File: src/rtl/pat_det_if.sv
// Bus bundle between the pattern detector and the logic that drives it.
// The master side (stream source / controller) drives the control and data
// inputs. The slave side (the detector) returns status and statistics.
interface pat_det_if #(
    parameter int CNT_W = 8
);
    logic             load;
    logic [3:0]       pat_nib;
    logic             start;
    logic             stop;
    logic             valid;
    logic [3:0]       data_in;

    logic             pat_ready;
    logic             busy;
    logic             match;
    logic [CNT_W-1:0] match_cnt;
    logic [CNT_W-1:0] sample_cnt;
    logic [CNT_W-1:0] last_pos;

    modport master (
        output load, pat_nib, start, stop, valid, data_in,
        input  pat_ready, busy, match, match_cnt, sample_cnt, last_pos
    );

    modport slave (
        input  load, pat_nib, start, stop, valid, data_in,
        output pat_ready, busy, match, match_cnt, sample_cnt, last_pos
    );
endinterface

File: src/rtl/pat_det.sv
// Pattern detector for the 4-bit generator stream.
// Holds a PAT_LEN-nibble target, slides a PAT_LEN-deep window over accepted
// samples and flags every (overlapping) occurrence of the target.
//
// state    | meaning
// ---------+----------------------------------------------------------
// S_IDLE   | waiting for a load strobe or a start with a full pattern
// S_LOAD   | collecting pattern nibbles, one per load cycle
// S_SEARCH | shifting valid samples into the window, reporting matches
module pat_det #(
    parameter int PAT_LEN = 4,
    parameter int CNT_W   = 8
) (
    input  logic      clk,
    input  logic      res,
    pat_det_if.slave  bus
);

    localparam int IDX_W  = $clog2(PAT_LEN);
    localparam int FILL_W = $clog2(PAT_LEN + 1);

    typedef enum logic [1:0] {
        S_IDLE   = 2'd0,
        S_LOAD   = 2'd1,
        S_SEARCH = 2'd2
    } state_t;

    state_t                    state_q, state_d;
    logic [PAT_LEN-1:0][3:0]   pat_q, pat_d;
    logic [PAT_LEN-1:0][3:0]   win_q, win_d;
    logic [IDX_W-1:0]          idx_q, idx_d;
    logic [FILL_W-1:0]         fill_q, fill_d;
    logic                      pat_ready_q, pat_ready_d;
    logic                      match_q, match_d;
    logic [CNT_W-1:0]          match_cnt_q, match_cnt_d;
    logic [CNT_W-1:0]          sample_cnt_q, sample_cnt_d;
    logic [CNT_W-1:0]          last_pos_q, last_pos_d;

    logic                      load_last;
    logic                      search_go;
    logic                      accept;
    logic                      fill_full_q;
    logic                      fill_full_d;
    logic                      win_hit;

    // The nibble written this load cycle completes the pattern.
    assign load_last   = (idx_q == IDX_W'(PAT_LEN - 1));
    // Load wins over start when both arrive in IDLE.
    assign search_go   = bus.start & pat_ready_q & ~bus.load;
    // A stop in the same cycle discards the sample.
    assign accept      = (state_q == S_SEARCH) & bus.valid & ~bus.stop;
    assign fill_full_q = (fill_q == FILL_W'(PAT_LEN));
    assign fill_full_d = (fill_d == FILL_W'(PAT_LEN));
    assign win_hit     = fill_full_d & (win_d == pat_q);

    // State and datapath registers with synchronous reset.
    always_ff @(posedge clk) begin
        if (res) begin
            state_q      <= S_IDLE;
            pat_q        <= '0;
            win_q        <= '0;
            idx_q        <= '0;
            fill_q       <= '0;
            pat_ready_q  <= 1'b0;
            match_q      <= 1'b0;
            match_cnt_q  <= '0;
            sample_cnt_q <= '0;
            last_pos_q   <= '0;
        end else begin
            state_q      <= state_d;
            pat_q        <= pat_d;
            win_q        <= win_d;
            idx_q        <= idx_d;
            fill_q       <= fill_d;
            pat_ready_q  <= pat_ready_d;
            match_q      <= match_d;
            match_cnt_q  <= match_cnt_d;
            sample_cnt_q <= sample_cnt_d;
            last_pos_q   <= last_pos_d;
        end
    end

    // Next-state decode.
    always_comb begin
        state_d = state_q;
        case (state_q)
            S_IDLE: begin
                if (bus.load) begin
                    state_d = S_LOAD;
                end else if (search_go) begin
                    state_d = S_SEARCH;
                end
            end
            S_LOAD: begin
                if (bus.load && load_last) begin
                    state_d = S_IDLE;
                end
            end
            S_SEARCH: begin
                if (bus.stop) begin
                    state_d = S_IDLE;
                end
            end
            default: state_d = S_IDLE;
        endcase
    end

    // Pattern store, window shift, counters and match pulse.
    always_comb begin
        pat_d        = pat_q;
        win_d        = win_q;
        idx_d        = idx_q;
        fill_d       = fill_q;
        pat_ready_d  = pat_ready_q;
        match_d      = 1'b0;
        match_cnt_d  = match_cnt_q;
        sample_cnt_d = sample_cnt_q;
        last_pos_d   = last_pos_q;

        case (state_q)
            S_IDLE: begin
                if (bus.load) begin
                    pat_d[0]    = bus.pat_nib;
                    idx_d       = IDX_W'(1);
                    pat_ready_d = 1'b0;
                end else if (search_go) begin
                    win_d        = '0;
                    fill_d       = '0;
                    match_cnt_d  = '0;
                    sample_cnt_d = '0;
                    last_pos_d   = '0;
                end
            end
            S_LOAD: begin
                if (bus.load) begin
                    pat_d[idx_q] = bus.pat_nib;
                    idx_d        = idx_q + IDX_W'(1);
                    if (load_last) begin
                        pat_ready_d = 1'b1;
                    end
                end
            end
            S_SEARCH: begin
                if (accept) begin
                    // Index 0 holds the oldest sample, PAT_LEN-1 the newest,
                    // so the window lines up element-wise with the pattern.
                    for (int i = 0; i < PAT_LEN - 1; i++) begin
                        win_d[i] = win_q[i+1];
                    end
                    win_d[PAT_LEN-1] = bus.data_in;

                    if (!fill_full_q) begin
                        fill_d = fill_q + FILL_W'(1);
                    end

                    if (sample_cnt_q != '1) begin
                        sample_cnt_d = sample_cnt_q + CNT_W'(1);
                    end

                    if (win_hit) begin
                        match_d    = 1'b1;
                        last_pos_d = sample_cnt_d;
                        if (match_cnt_q != '1) begin
                            match_cnt_d = match_cnt_q + CNT_W'(1);
                        end
                    end
                end
            end
            default: ;
        endcase
    end

    assign bus.pat_ready  = pat_ready_q;
    assign bus.busy       = (state_q != S_IDLE);
    assign bus.match      = match_q;
    assign bus.match_cnt  = match_cnt_q;
    assign bus.sample_cnt = sample_cnt_q;
    assign bus.last_pos   = last_pos_q;

endmodule

File: src/flat_wrapper.sv
// flat-port wrapper written by rule: the top's interface ports become plain ports
module pat_det_flat 
#(
    parameter int PAT_LEN = 4,
    parameter int CNT_W   = 8
)
  (clk, res, bus_load, bus_pat_nib, bus_start, bus_stop, bus_valid, bus_data_in, bus_pat_ready, bus_busy, bus_match, bus_match_cnt, bus_sample_cnt, bus_last_pos);
  pat_det_if #(.CNT_W(CNT_W)) bus_i ();
  input  logic clk;
  input  logic res;
  input wire logic [$bits(bus_i.load)-1:0] bus_load;
  input wire logic [$bits(bus_i.pat_nib)-1:0] bus_pat_nib;
  input wire logic [$bits(bus_i.start)-1:0] bus_start;
  input wire logic [$bits(bus_i.stop)-1:0] bus_stop;
  input wire logic [$bits(bus_i.valid)-1:0] bus_valid;
  input wire logic [$bits(bus_i.data_in)-1:0] bus_data_in;
  output wire logic [$bits(bus_i.pat_ready)-1:0] bus_pat_ready;
  output wire logic [$bits(bus_i.busy)-1:0] bus_busy;
  output wire logic [$bits(bus_i.match)-1:0] bus_match;
  output wire logic [$bits(bus_i.match_cnt)-1:0] bus_match_cnt;
  output wire logic [$bits(bus_i.sample_cnt)-1:0] bus_sample_cnt;
  output wire logic [$bits(bus_i.last_pos)-1:0] bus_last_pos;
  assign bus_i.load = bus_load;
  assign bus_i.pat_nib = bus_pat_nib;
  assign bus_i.start = bus_start;
  assign bus_i.stop = bus_stop;
  assign bus_i.valid = bus_valid;
  assign bus_i.data_in = bus_data_in;
  assign bus_pat_ready = bus_i.pat_ready;
  assign bus_busy = bus_i.busy;
  assign bus_match = bus_i.match;
  assign bus_match_cnt = bus_i.match_cnt;
  assign bus_sample_cnt = bus_i.sample_cnt;
  assign bus_last_pos = bus_i.last_pos;
  pat_det #(.PAT_LEN(PAT_LEN), .CNT_W(CNT_W)) u_core (.clk(clk), .res(res), .bus(bus_i));
endmodule
File: config.mk
export PLATFORM = ihp-sg13g2
export DESIGN_NAME = pat_det_flat
export DESIGN_NICKNAME = d
export VERILOG_FILES = /design/src/rtl/pat_det_if.sv /design/src/rtl/pat_det.sv /design/src/flat_wrapper.sv
export SDC_FILE = /design/constraint.sdc
export NUM_CORES = 1
export LEC_CHECK = 0
export BUFFER_PORTS_ARGS = -buffer_cell sg13g2_buf_2
export CELL_PAD_IN_SITES_DETAIL_PLACEMENT = 2
export CELL_PAD_IN_SITES_GLOBAL_PLACEMENT = 2
export CORE_MARGIN = 24
export CORE_UTILIZATION = 42
export DETAILED_ROUTE_END_ITERATION = 7
export PLACE_DENSITY = 0.83
export SLEW_MARGIN = 20
export SYNTH_ARGS = -nofsm -noshare
export SYNTH_HDL_FRONTEND = slang
export SYNTH_SLANG_ARGS = --single-unit
File: constraint.sdc
create_clock -name clk -period 3.7 [get_ports clk]
set_clock_uncertainty 0.15 [all_clocks]
set_input_delay 0.74 -clock clk [delete_from_list [all_inputs] [get_ports clk]]
set_output_delay 0.74 -clock clk [all_outputs]
set_load 0.05 [all_outputs]
==> results of run 1 <==
-- Yosys cell counts, drive strengths merged, types with 5 or more instances --
cell / n / area, um^2
a21oi: 38 / 350
a221oi: 19 / 276
a22oi: 15 / 163
and2: 14 / 127
and3: 7 / 88.9
and4: 5 / 74.4
buf: 31 / 430
dfrbpq: 65 / 3180
inv: 27 / 147
mux2: 7 / 127
nand2: 41 / 298
nand2b: 13 / 118
nand3: 11 / 99.8
nand4: 7 / 76.2
nor2: 52 / 381
nor2b: 11 / 111
nor3: 22 / 207
nor4: 5 / 76.2
o21ai: 39 / 354
or3: 12 / 152
-- kinds of logic after synthesis --
kind of cell,share of synthesized area (%)
xor gates and xnor gates,0.417
buffers and inverters,8.29
muxes,1.83
AOI/OAI and AO/OA,17.2
and+or+nand+nor,26.4
other,0.104
DFF,45.8
-- layout by cell type, fill, tap and decap left out --
master	Yosys	layout
and4_1	4	4
nor2_1	51	51
nand3b_1	1	1
and2_1	14	14
and4_2	1	1
nor2b_1	8	8
buf_8	6	16
buf_1	15	32
or2_1	2	2
nand2b_1	13	13
a22oi_1	15	15
nor2b_2	3	3
or3_1	12	12
mux2_1	7	7
nand4_1	7	7
nor3_1	21	21
nand2_1	41	41
buf_2	5	40
and3_1	7	7
nor2_2	1	1
dfrbpq_1	65	65
a21oi_2	1	1
xnor2_1	2	2
a21o_1	4	4
a221oi_1	19	19
nor4_2	2	2
nor4_1	3	3
buf_4	3	1
nand3_1	11	11
tiehi	1	65
nor3_2	1	1
o21ai_1	39	39
a21oi_1	37	37
inv_1	27	42
-- power by group --
group / internal [W] / switching, W / total (W)
Clock: 0.000338 / 0.000223 / 0.000561
Sequential: 0.000956 / 0.00000392 / 0.000960
Combinational: 0.0000192 / 0.0000416 / 0.0000608
Total: 0.00131 / 0.000269 / 0.00158
-- worst max-delay path: stages (launching register included) --
cell and delay, ns:
dfrbpq_1 0.20, buf_1 0.17, nor2b_2 0.19, buf_1 0.18
buf_1 0.19, a221oi_1 0.19, or3_1 0.18, a22oi_1 0.13
and4_1 0.27, nand4_1 0.48, nor4_1 0.24, a21o_1 0.12
-- per-stage QoR --
stage	hold slack [ns]	setup WS (ns)	util, %	instance area [um^2]	total power, W
global placement	0.141	0.683	47.3	7590	0.00103
detailed placement	0.143	0.616	47.3	7590	0.00103
floorplan	0.133	1.42	-	7420	0.00101
finish	0.146	0.901	50.2	8060	0.00158
CTS	0.152	0.943	50.2	8060	0.00159
global route	0.164	0.716	50.2	8060	0.00164
-- metal layers --
| metal | track usage (%) | wire [um] | up-vias |
|---|---|---|---|
| Metal1 | - | - | 1823 |
| Metal2 | 18.1 | 9120 | 1658 |
| Metal3 | 11.5 | 7180 | 31 |
| Metal4 | 0.0870 | 109 | 4 |
| Metal5 | 0 | 21 | - |
-- sequential cells by signal, indices dropped and copies added, names as in the netlist --
signal / flops
u_core.state_q: 2
u_core.bus.sample_cnt: 8
u_core.bus.last_pos: 8
u_core.win_q: 16
u_core.fill_q: 3
u_core.bus.match: 1
u_core.idx_q: 2
u_core.bus.pat_ready: 1
u_core.pat_q: 16
u_core.bus.match_cnt: 8
-- worst paths after layout --
check | startpoint | endpoint | slack [ns] | cells after the start
worst max-delay path | u_core.state_q[1] | u_core.bus.match_cnt[4] | 0.90 | 11
worst min-delay path | u_core.bus.last_pos[2] | u_core.bus.last_pos[2] | 0.15 | 2
worst max register to register | u_core.state_q[1] | u_core.bus.match_cnt[4] | 0.90 | 11
worst min register to register | u_core.bus.last_pos[2] | u_core.bus.last_pos[2] | 0.15 | 2
-- final cells by class --
| class | count | area (um^2) |
|---|---|---|
| fillers | 1077 | 7990 |
| clock inverters | 15 | 81.6 |
| repair buffers | 72 | 595 |
| inverters | 27 | 147 |
| tie cells | 65 | 472 |
| clock buffers | 17 | 392 |
| flip-flops and latches | 65 | 3180 |
| multi-input cells | 327 | 3190 |
==> metrics list, run 1 <==
- The floorplan has 33 rows.
- After clock tree synthesis, the clock-pin slew on the worst setup and hold paths is 0.03 ns.
- Dividing the detail-routed wire length by the instance count gives 27.9 um.
* Std-Cell Core Area: 0.0160 mm^2
* Arrival time at the worst endpoint: 2.86 ns
- The worst setup path is launched from a register.
- Overflow left after global routing: 0
* Skew-Pair Late Insertion Delay: 0.33 ns
* Worst-case headroom to the max-slew limit: 79.0%
- The floorplan step defined a die boundary enclosing 0.0312 mm^2.
- In this run, CTS created clock tree buffers numbering 17.
- In this run the tool buffered the top-level ports with 40 buffer cells.
- Warnings from Yosys: 1
- The via count of the first global-routing pass came to 3,821.
* Die extent in y: 177 um
- Data on the critical path is required at its endpoint by 3.77 ns.
- Highest clock rate: 357 MHz
- The worst setup path is of the register to register kind.
- Of the synthesized area, sequential elements account for 45.8%.
* RSZ-0062 raised after global routing: false
* Post-route antenna net violation count: 0
- Initial cell density of the core: 43.4%
- The initial antenna violation count came to 0.
* Detailed placement HPWL: 12,800 um
- Pins over their fanout limit: 1
- At the pin with the least slew margin, the transition time is 0.527 ns.
- Horizontal die dimension: 177 um
* Clock H-tree levels: 4
- The first routing iteration left 134 violations.
- Total wire length: 16,400 um
* Final-layout setup total negative slack: 0 ns
- STA classifies the critical path endpoint as a register.
- In the finished design, the share of the clock period the worst path needs comes to 75.6%.
- Final min period: 2.80 ns
- Routability cong.: 0.477
- Post_cts resized: 0
* Number of max-capacitance violations reported: 0
* Static Leak: 512 nW
- Wire length of the first global-routing pass: 25,900 um
* Layout Nets: 589
- Ys flop type: dfrbpq_1
- The max-slew violation count was 0.
* Area of the mapped netlist: 0.00696 mm^2
* Power per cell area: 196 mW/mm^2
- Overall track demand over capacity in global routing: 7.24%
* Maximum number of pins on one net before global-route repair: 17
- TritonCTS built the clock tree.
* Hold-fix buffer count after cts: 0
- IR analysis of the VDD net gives a maximum drop of 0.00231 V.
- Maximum fanout encountered on the critical timing path: 8
- Across the placement rows, the number of tap cells is 0.
* Buffer depth of the longest clock path: 2
- Placed Instances: 556
- Synthesis produced 451 cells.
* Flip-flop and latch count after synthesis: 65
* Synth Area per Inst: 15.4 um^2
* Clock root cell: buf_4
* Post-DR vias/cell: 5.98
* Antenna diodes: 0
* Non-filler instance count after layout: 588
* Fraction of layout instances using a drive strength above 1: 11.2%
- DRC violations left: 0
- Setup violations remaining at the end of the flow were counted as 0.
- Number of distinct standard cells referenced by the synthesized netlist: 35
* Failing checks: max-fanout violations
* Post-synthesis to final-layout area growth: 15.9%
* Buffer count from post-CTS setup fixing: 0
- Sink count of the clock tree: 65
- The run finished, with violations left.
- Top Ports: 41
- The tightest min-delay check is of the register to register type.
- Total vias in the final route: 3,516
* Number of optimization iterations in the first detailed-route pass: 4
- Number of failing hold endpoints at the final stage: 0
Note: power is estimated with default switching activity, not from simulation.
==> run 2, diff against run 1 <==
--- a/config.mk
+++ b/config.mk
@@ -5,13 +5,14 @@
 export SDC_FILE = /design/constraint.sdc
 export NUM_CORES = 1
 export LEC_CHECK = 0
+export ABC_AREA = 1
 export BUFFER_PORTS_ARGS = -buffer_cell sg13g2_buf_2
 export CELL_PAD_IN_SITES_DETAIL_PLACEMENT = 2
 export CELL_PAD_IN_SITES_GLOBAL_PLACEMENT = 2
 export CORE_MARGIN = 24
-export CORE_UTILIZATION = 42
+export CORE_UTILIZATION = 37
 export DETAILED_ROUTE_END_ITERATION = 7
-export PLACE_DENSITY = 0.83
+export PLACE_DENSITY = 0.77
 export SLEW_MARGIN = 20
 export SYNTH_ARGS = -nofsm -noshare
 export SYNTH_HDL_FRONTEND = slang
==> constraint.sdc (replaced) <==
create_clock -name clk -period 2.9 [get_ports clk]
set_clock_uncertainty 0.15 [all_clocks]
set_input_delay 0.58 -clock clk [delete_from_list [all_inputs] [get_ports clk]]
set_output_delay 0.58 -clock clk [all_outputs]
set_load 0.05 [all_outputs]
==> metrics list, run 2 <==
- Status: complete, but fails checks (unchanged)
* Failing checks: max-fanout violations (unchanged)
- The clock input transition at the sequential cells of the worst setup and hold paths came to 0.03 ns (about the same).
* Well-Tap Cells: 0 (unchanged)
- Cell type contributing the most total cell area after synthesis: dfrbpq_1 (unchanged)
* Cell depth of the worst setup path: 18 (was 11)
- The number of max-fanout violations in the final report was 1 (unchanged).
- Post-detailed-route wirelength per cell: 25.1 um (was 27.9 um)
* Area of all placed cells without fillers: 0.00764 mm^2 (was 0.00806 mm^2)
- Hold Crit Start: u_core.pat_q[8] (was u_core.bus.last_pos[2])
- Setup-failing EPs final: 0 (unchanged)
* Antenna diodes: 0 (unchanged)
- Fill cell total of the finished layout: 1,129 (was 1,077)
* Type of origin of the critical path: register (unchanged)
- The kind of critical path was register to register (unchanged).
- Cell types occupying the most area after synthesis: dfrbpq_1 50%, nand2_1 12%, a21oi_1 7.3% (was dfrbpq_1 46%, nor2_1 5.3%, o21ai_1 5.1%).
* Worst-case hold path end point: u_core.pat_q[8] (was u_core.bus.last_pos[2])
* Buffer depth of the longest clock path: 2 (unchanged)
- The count of final hold-check violations is 0 (unchanged).
* Post-route worst hold slack: 0.154 ns (was 0.146 ns)
- TritonCTS clock tree: built (unchanged)
- The area of the core is 0.0163 mm^2 (was 0.0160 mm^2).
- The setup slack of the worst register-to-register path was 0.29 ns (was 0.90 ns).
- The overall die width is 179 um (was 177 um).
- The leakage power total was 553 nW (was 512 nW).
- Routability cong.: 0.473 (was 0.477)
- Number of port buffers: 40 (unchanged)
- The max-slew violation count is 0 (unchanged).
- Final-layout setup total negative slack: 0 ns (unchanged)
- The most frequently used flop master after synthesis was dfrbpq_1 (unchanged).
- Leading post-synthesis cells by instance count: 105 x nand2_1, 65 x dfrbpq_1, 58 x nor2_1 (was 65 x dfrbpq_1, 51 x nor2_1, 41 x nand2_1).
* Highest clock rate: 383 MHz (was 357 MHz)
- The number of primary I/O pins came to 41 (unchanged).
* Area of the mapped netlist: 0.00632 mm^2 (was 0.00696 mm^2)
- Leading cell types in the layout, fill and taps excluded: 105 x nand2_1, 67 x inv_1, 65 x dfrbpq_1, 65 x tiehi, 58 x nor2_1 (was 65 x dfrbpq_1, 65 x tiehi, 51 x nor2_1)
* Number of max-capacitance violations reported: 0 (unchanged)
- Post-place instance area: 0.00715 mm^2 (was 0.00759 mm^2)
- The full die area is 0.0319 mm^2 (was 0.0312 mm^2).
* Total wire length: 15,100 um (was 16,400 um)
- Most common cell after layout, fill and taps aside: nand2_1
- Worst-path cell with the longest stage delay: dfrbpq_1 (was nand4_1)
* Overall track demand over capacity in global routing: 6.72% (was 7.24%)
- Initial cell density of the core: 38.8% (was 43.4%)
* Fraction of layout instances using a drive strength above 1: 11.5% (was 11.2%)
* Worst setup EP type: register (unchanged)
* Maximum number of pins on one net before global-route repair: 17 (unchanged)
- CP cell instances: inv_2 -> nor2_2 -> nand3_1 -> buf_1 -> nand2_1 -> inv_2 -> nand2_1 -> nand2_1 -> inv_1 -> nor2_1 -> nor2_1 -> nor2b_1 -> nand3_1 -> nand2_2 -> nand2_2 -> buf_1 -> nor2_1 -> nor3_1 (was buf_1 -> nor2b_2 -> buf_1 -> buf_1 -> a221oi_1 -> or3_1 -> a22oi_1 -> and4_1 -> nand4_1 -> nor4_1 -> a21o_1).
- Overflow left after global routing: 0 (unchanged)
* Sequential share of the synthesized area: 50.4% (was 45.8%)
- Core Rows: 33 (unchanged)
* Initial detailed-routing violation count: 125 (was 134)
* Worst-case headroom to the max-slew limit: 76.7% (was 79.0%)
* Least-Margin Pin Slew: 0.584 ns (was 0.527 ns)
- FF-to-FF End: u_core.bus.last_pos[1] (was u_core.bus.match_cnt[4])
- The count of buffering cells on the critical path with inverters included is 5 (was 3).
- Clock root cell: buf_4 (unchanged)
* Number of global-route vias before repair: 3,574 (was 3,821)
* Die extent in y: 179 um (was 177 um)
* Clock H-tree levels: 4 (unchanged)
- The global-route wire length before repair came to 23,800 um (was 25,900 um).
- The final period utilization was 90.1% (was 75.6%).
* Crit-path leading delay family: simple AND/OR/NAND/NOR gates (unchanged)
- Data required time of the worst path: 2.96 ns (was 3.77 ns)
* Detailed placement HPWL: 11,800 um (was 12,800 um)
* CP max stage delay: 0.24 ns (was 0.48 ns)
- The CTS sink count is 65 (unchanged).
- Post-route antenna net violation count: 0 (unchanged)
- Post-synthesis to final-layout area growth: 21.0% (was 15.9%)
- Skew-Pair Late Insertion Delay: 0.34 ns (was 0.33 ns)
- The cell count after placement is 568 (was 556).
- Gate count after technology mapping: 458 (was 451)
- Total vias in the final route: 3,198 (was 3,516)
- The peak supply drop is 0.00314 V (was 0.00231 V).
- Top cell type's share of synthesized area: 50.4% (was 45.8%)
- The number of vias per cell was 5.32 (was 5.98).
- Warnings from Yosys: 1 (unchanged)
- The remaining design rule violation count was 0 (unchanged).
- Maximum fanout encountered on the critical timing path: 8 (unchanged)
- The path depth of the worst reg2reg path is 18 (was 11).
- Number of optimization iterations in the first detailed-route pass: 4 (unchanged)
* Final min period: 2.61 ns (was 2.80 ns)
- Area of the multi-input gates: 0.00263 mm^2 (was 0.00319 mm^2)
- Number of antenna violations at the first check in global routing: 0 (unchanged)
* Arrival time at the worst endpoint: 2.68 ns (was 2.86 ns)
- The hold path depth came to 2 (unchanged).
- The mean instance size in the synthesized netlist came to 13.8 um^2 (was 15.4 um^2).
* Non-filler instance count after layout: 601 (was 588)
* Largest registers: u_core.pat_q x16, u_core.win_q x16 (unchanged)
- The most used standard cell by instance count after synthesis was nand2_1 (was dfrbpq_1).
- The number of distinct standard cells referenced by the synthesized netlist came to 24 (was 35).
* FF+latch area: 0.00318 mm^2 (unchanged)
* Power per cell area: 263 mW/mm^2 (was 196 mW/mm^2)
- The beginning of the worst register-to-register path is u_core.state_q[1] (unchanged).
* Layout Nets: 602 (was 589)
* Flip-flop and latch count after synthesis: 65 (unchanged)
- Hold WC Path Type: register to register (unchanged)
- The clock buffer count from CTS is 17 (unchanged).
- The number of gates given a new drive strength after cts came to 0 (unchanged).
==> run 2: cell types whose count changed after synthesis, sizes merged, moves of 14 or more <==
cell,delta
buf,-14
inv,+29
a22oi,-15
nand3,+27
a221oi,-19
nand2,+66
==> run 2: final cells by class <==
class | instances | share of cell area (%)
Clock inverter | 15 | 1.07
Multi-Input combinational cell | 319 | 34.5
Timing Repair Buffer | 64 | 7.31
Inverter | 56 | 4.18
Clock buffer | 17 | 5.13
Tie cell | 65 | 6.17
Sequential cell | 65 | 41.7
==> run 2: worst max-delay path by stage <==
stage                                  from  slack (ns)                      end
after floorplan                   bus_start        0.69   u_core.bus.last_pos[0]
after global placement             bus_load        0.13  u_core.bus.match_cnt[0]
after detailed placement           bus_load        0.04  u_core.bus.match_cnt[0]
after CTS                 u_core.state_q[1]        0.22  u_core.bus.match_cnt[0]
after global routing      u_core.state_q[1]       -0.02   u_core.bus.last_pos[1]
final                     u_core.state_q[1]        0.29   u_core.bus.last_pos[1]
==> run 2: per-layer routing <==
metal | wire [um] | share of wire [%] | up-vias | GRT usage, %
Metal5 | 3 | 0.020 | - | 0
Metal3 | 6390 | 42 | 28 | 10.4
Metal2 | 8620 | 57 | 1437 | 17.3
Metal4 | 91 | 0.60 | 2 | 0
Metal1 | - | - | 1731 | -
==> run 2: worst register-to-register path: cells and delay by family, from the launching register on <==
kind	cells	stage delay, ns
buffers and inverters	5	0.61
DFF	1	0.24
and+or+nand+nor	13	1.49
==> run 2: power by group <==
part / switching, W / internal, W
sequential: 0.00000484 / 0.00122
clock: 0.000281 / 0.000431
combinational: 0.0000482 / 0.0000184
total: 0.000334 / 0.00167
==> run 2: timing repair <==
item / in CTS / in global routing
setup buffers: 0 / 1
hold buffers: 0 / 0
endpoints found under the setup margin: 0 / 7
==> run 2: cell families after synthesis <==
group	Yosys count	synth area share [%]
and+or+nand+nor	234	29.2
xor gates and xnor gates	3	0.689
other	1	0.115
AOI/OAI and AO/OA	82	11.8
buffers and inverters	73	7.78
DFF	65	50.4
==> run 2: through the flow <==
stage | power [W] | utilization, % | setup WS (ns)
floorplan | 0.00128 | - | 0.693
global placement | 0.00131 | 43.9 | 0.128
detailed placement | 0.00131 | 43.9 | 0.0393
CTS | 0.00202 | 46.8 | 0.218
global route | 0.00208 | 46.9 | -0.0192
finish | 0.00201 | 46.9 | 0.286
==> run 3, diff against run 2 <==
==> constraint.sdc (replaced) <==
create_clock -name clk -period 2.6 [get_ports clk]
set_clock_uncertainty 0.15 [all_clocks]
set_input_delay 0.52 -clock clk [delete_from_list [all_inputs] [get_ports clk]]
set_output_delay 0.52 -clock clk [all_outputs]
set_load 0.05 [all_outputs]
==> metrics list, run 3 (same netlist as run 2, synthesis figures left out) <==
- Clock H-tree levels: 4 (unchanged)
- The net load switching power is 0.000374 W (was 0.000334 W).
- The cell area after placement is 0.00718 mm^2 (was 0.00715 mm^2).
* Sink count of the clock tree: 65 (unchanged)
- The placed wire-length estimate came to 11,700 um (was 11,800 um).
- Number of global-route vias before repair: 3,590 (was 3,574)
- The ratio of cells with drive above 1 in the final layout was 11.2% (was 11.5%).
* Area of the die: 0.0319 mm^2 (unchanged)
- The final standard cell utilization of the core is 47.1% (was 46.9%).
- The leakage power total came to 550 nW (was 553 nW).
* Overflow left after global routing: 0 (unchanged)
* Clock transition at path regs: 0.03 ns (about the same)
- The number of max-fanout violations in the final report is 1 (unchanged).
- Routability cong.: 0.476 (was 0.473)
- The power per cell area came to 292 mW/mm^2 (was 263 mW/mm^2).
- Leading cell types in the layout, fill and taps excluded: 105 x nand2_1, 67 x inv_1, 65 x dfrbpq_1, 65 x tiehi, 58 x nor2_1 (unchanged).
- Initial cell density of the core: 38.8% (unchanged)
- The hold path depth was 2 (unchanged).
- The count of standard-cell rows is 33 (unchanged).
- Seq pwr share: 61.2% (about the same)
- The number of diodes added for antenna fixing came to 0 (unchanged).
- Proportion of power drawn by combinational gates: 3.3% (about the same)
* Post-route antenna net violation count: 0 (unchanged)
* RSZ-0062 raised after global routing: false
* Maximum number of pins on one net before global-route repair: 17 (unchanged)
* Setup-failing EPs final: 0 (unchanged)
* Setup Crit Path Kind: register to register (unchanged)
- The hold buffer count at cts is 0 (unchanged).
- The accumulated negative setup slack came to 0 ns (unchanged).
- Number of failing hold endpoints at the final stage: 0 (unchanged)
- Post-route worst hold slack: 0.153 ns (was 0.154 ns)
* Hold WC Path Type: register to register (unchanged)
- Number of port buffers: 40 (unchanged)
- The area of the core is 0.0163 mm^2 (unchanged).
- The number of primary I/O pins was 41 (unchanged).
* Clock root cell: buf_4 (unchanged)
- The achievable clock frequency was 433 MHz (was 383 MHz).
- The number of tapcells was 0 (unchanged).
* Number of antenna violations at the first check in global routing: 0 (unchanged)
- Status: complete, but fails checks (unchanged)
* Worst-case headroom to the max-slew limit: 76.9% (was 76.7%)
- The final cell count without fillers was 606 (was 601).
- The number of max-cap violations was 0 (unchanged).
* Largest registers: u_core.pat_q x16, u_core.win_q x16 (unchanged)
- Placed Instances: 572 (was 568)
* Total vias in the final route: 3,144 (was 3,198)
- Horizontal die dimension: 179 um (unchanged)
- Least-Margin Pin Slew: 0.578 ns (was 0.584 ns)
* TritonCTS clock tree: built (unchanged)
* Total CTS buffers: 17 (unchanged)
* Arrival time at the worst endpoint: 2.37 ns (was 2.68 ns)
* Failing checks: max-fanout violations (unchanged)
- Overall track demand over capacity in global routing: 6.65% (was 6.72%)
- The portion of total power attributed to the clock network was 35.5% (about the same).
* Total wire length: 14,600 um (was 15,100 um)
* Type of origin of the critical path: register (unchanged)
- The remaining design rule violation count came to 0 (unchanged).
- Data required time of the worst path: 2.66 ns (was 2.96 ns)
- Worst r2r path cells: 19 (was 18)
- The max-slew violation count was 0 (unchanged).
- The critical-path maximum fanout was 7 (was 8).
- Most common cell after layout, fill and taps aside: nand2_1 (unchanged)
- The cell-internal power is 0.00187 W (was 0.00167 W).
- The worst-case clock buffer depth came to 2 (unchanged).
- Initial detailed-routing violation count: 98 (was 125)
* Worst setup EP type: register (unchanged)
* Post_cts resized: 0 (unchanged)
- Maximum VDD drop: 0.00829 V (was 0.00314 V)
* Final min period: 2.31 ns (was 2.61 ns)
- Post-detailed-route wirelength per cell: 24.1 um (was 25.1 um)
- Skew-Pair Late Insertion Delay: 0.33 ns (was 0.34 ns)
- The number of vias per cell is 5.19 (was 5.32).
* Layout Nets: 607 (was 602)
* Area of all placed cells without fillers: 0.00767 mm^2 (was 0.00764 mm^2)
- Wire length of the first global-routing pass: 23,700 um (was 23,800 um)
- The number of optimization iterations in the first detailed-route pass was 4 (unchanged).
- Die extent in y: 179 um (unchanged)
- The relative area change from synthesis to final layout is 21.4% (was 21.0%).
- The final period utilization came to 88.8% (was 90.1%).
- The fraction of power spent switching nets came to 16.7% (was 16.6%).
==> run 3: worst max-delay path: stages (launching register included) <==
cell and delay [ns]:
dfrbpq_1 0.24, inv_2 0.05, nor2_2 0.13, nand3_1 0.17, buf_2 0.13, inv_4 0.04, buf_1 0.15, nand2_1 0.14
nand3_1 0.08, nand2_1 0.07, nor2_1 0.07, nand2_1 0.05, nor2_1 0.12, nand3_1 0.14, nand2_2 0.06, buf_1 0.15
nand3_1 0.09, nand2_1 0.05, nand2_1 0.05, nor2b_1 0.05
==> run 3: path summary, 6_finish.rpt <==
kind | from | endpoint | slack [ns]
setup / recovery | u_core.state_q[1] | u_core.bus.match_cnt[0] | 0.29
hold / removal | u_core.bus.last_pos[5] | u_core.bus.last_pos[5] | 0.15
hold reg to reg | u_core.bus.last_pos[5] | u_core.bus.last_pos[5] | 0.15
setup reg to reg | u_core.state_q[1] | u_core.bus.match_cnt[0] | 0.29
==> run 3: power groups by stage <==
stage                     Combinational, W  Sequential [W]  Clock, W
final                            0.0000735         0.00137  0.000797
after CTS                        0.0000729         0.00137  0.000819
after global placement           0.0000703         0.00139         0
after global routing             0.0000859         0.00137  0.000860
after floorplan                  0.0000455         0.00138         0
after detailed placement         0.0000723         0.00139         0
==> run 3: metrics by stage <==
stage / total power, W / setup WS (ns)
3_5_place_dp: 0.00146 / 0.0884
4_1_cts: 0.00226 / 0.226
6_report: 0.00224 / 0.290
3_3_place_gp: 0.00146 / 0.135
5_1_grt: 0.00232 / 0.0326
2_1_floorplan: 0.00143 / 0.453
==> run 3: area by class of cell <==
| cell class | instances | area (um^2) |
|---|---|---|
| fillers | 1117 | 8620 |
| flip-flops and latches | 65 | 3180 |
| clock inverters | 15 | 81.6 |
| tie cells | 65 | 472 |
| clock buffers | 17 | 392 |
| repair buffers | 69 | 584 |
| inverters | 56 | 319 |
| multi-input cells | 319 | 2630 |
==> run 3: routing by layer <==
| metal | track usage (%) | vias up | routed length (um) |
|---|---|---|---|
| Metal1 | - | 1739 | - |
| Metal2 | 17.1 | 1397 | 8310 |
| Metal3 | 10.2 | 8 | 6220 |
| Metal4 | 0 | 0 | 78 |
| Metal5 | 0 | - | 0 |
==> run 3: what timing repair did <==
item	4_1_cts	5_1_grt
setup buffers	0	2
hold endpoints to repair	0	0
setup endpoints to repair	0	1
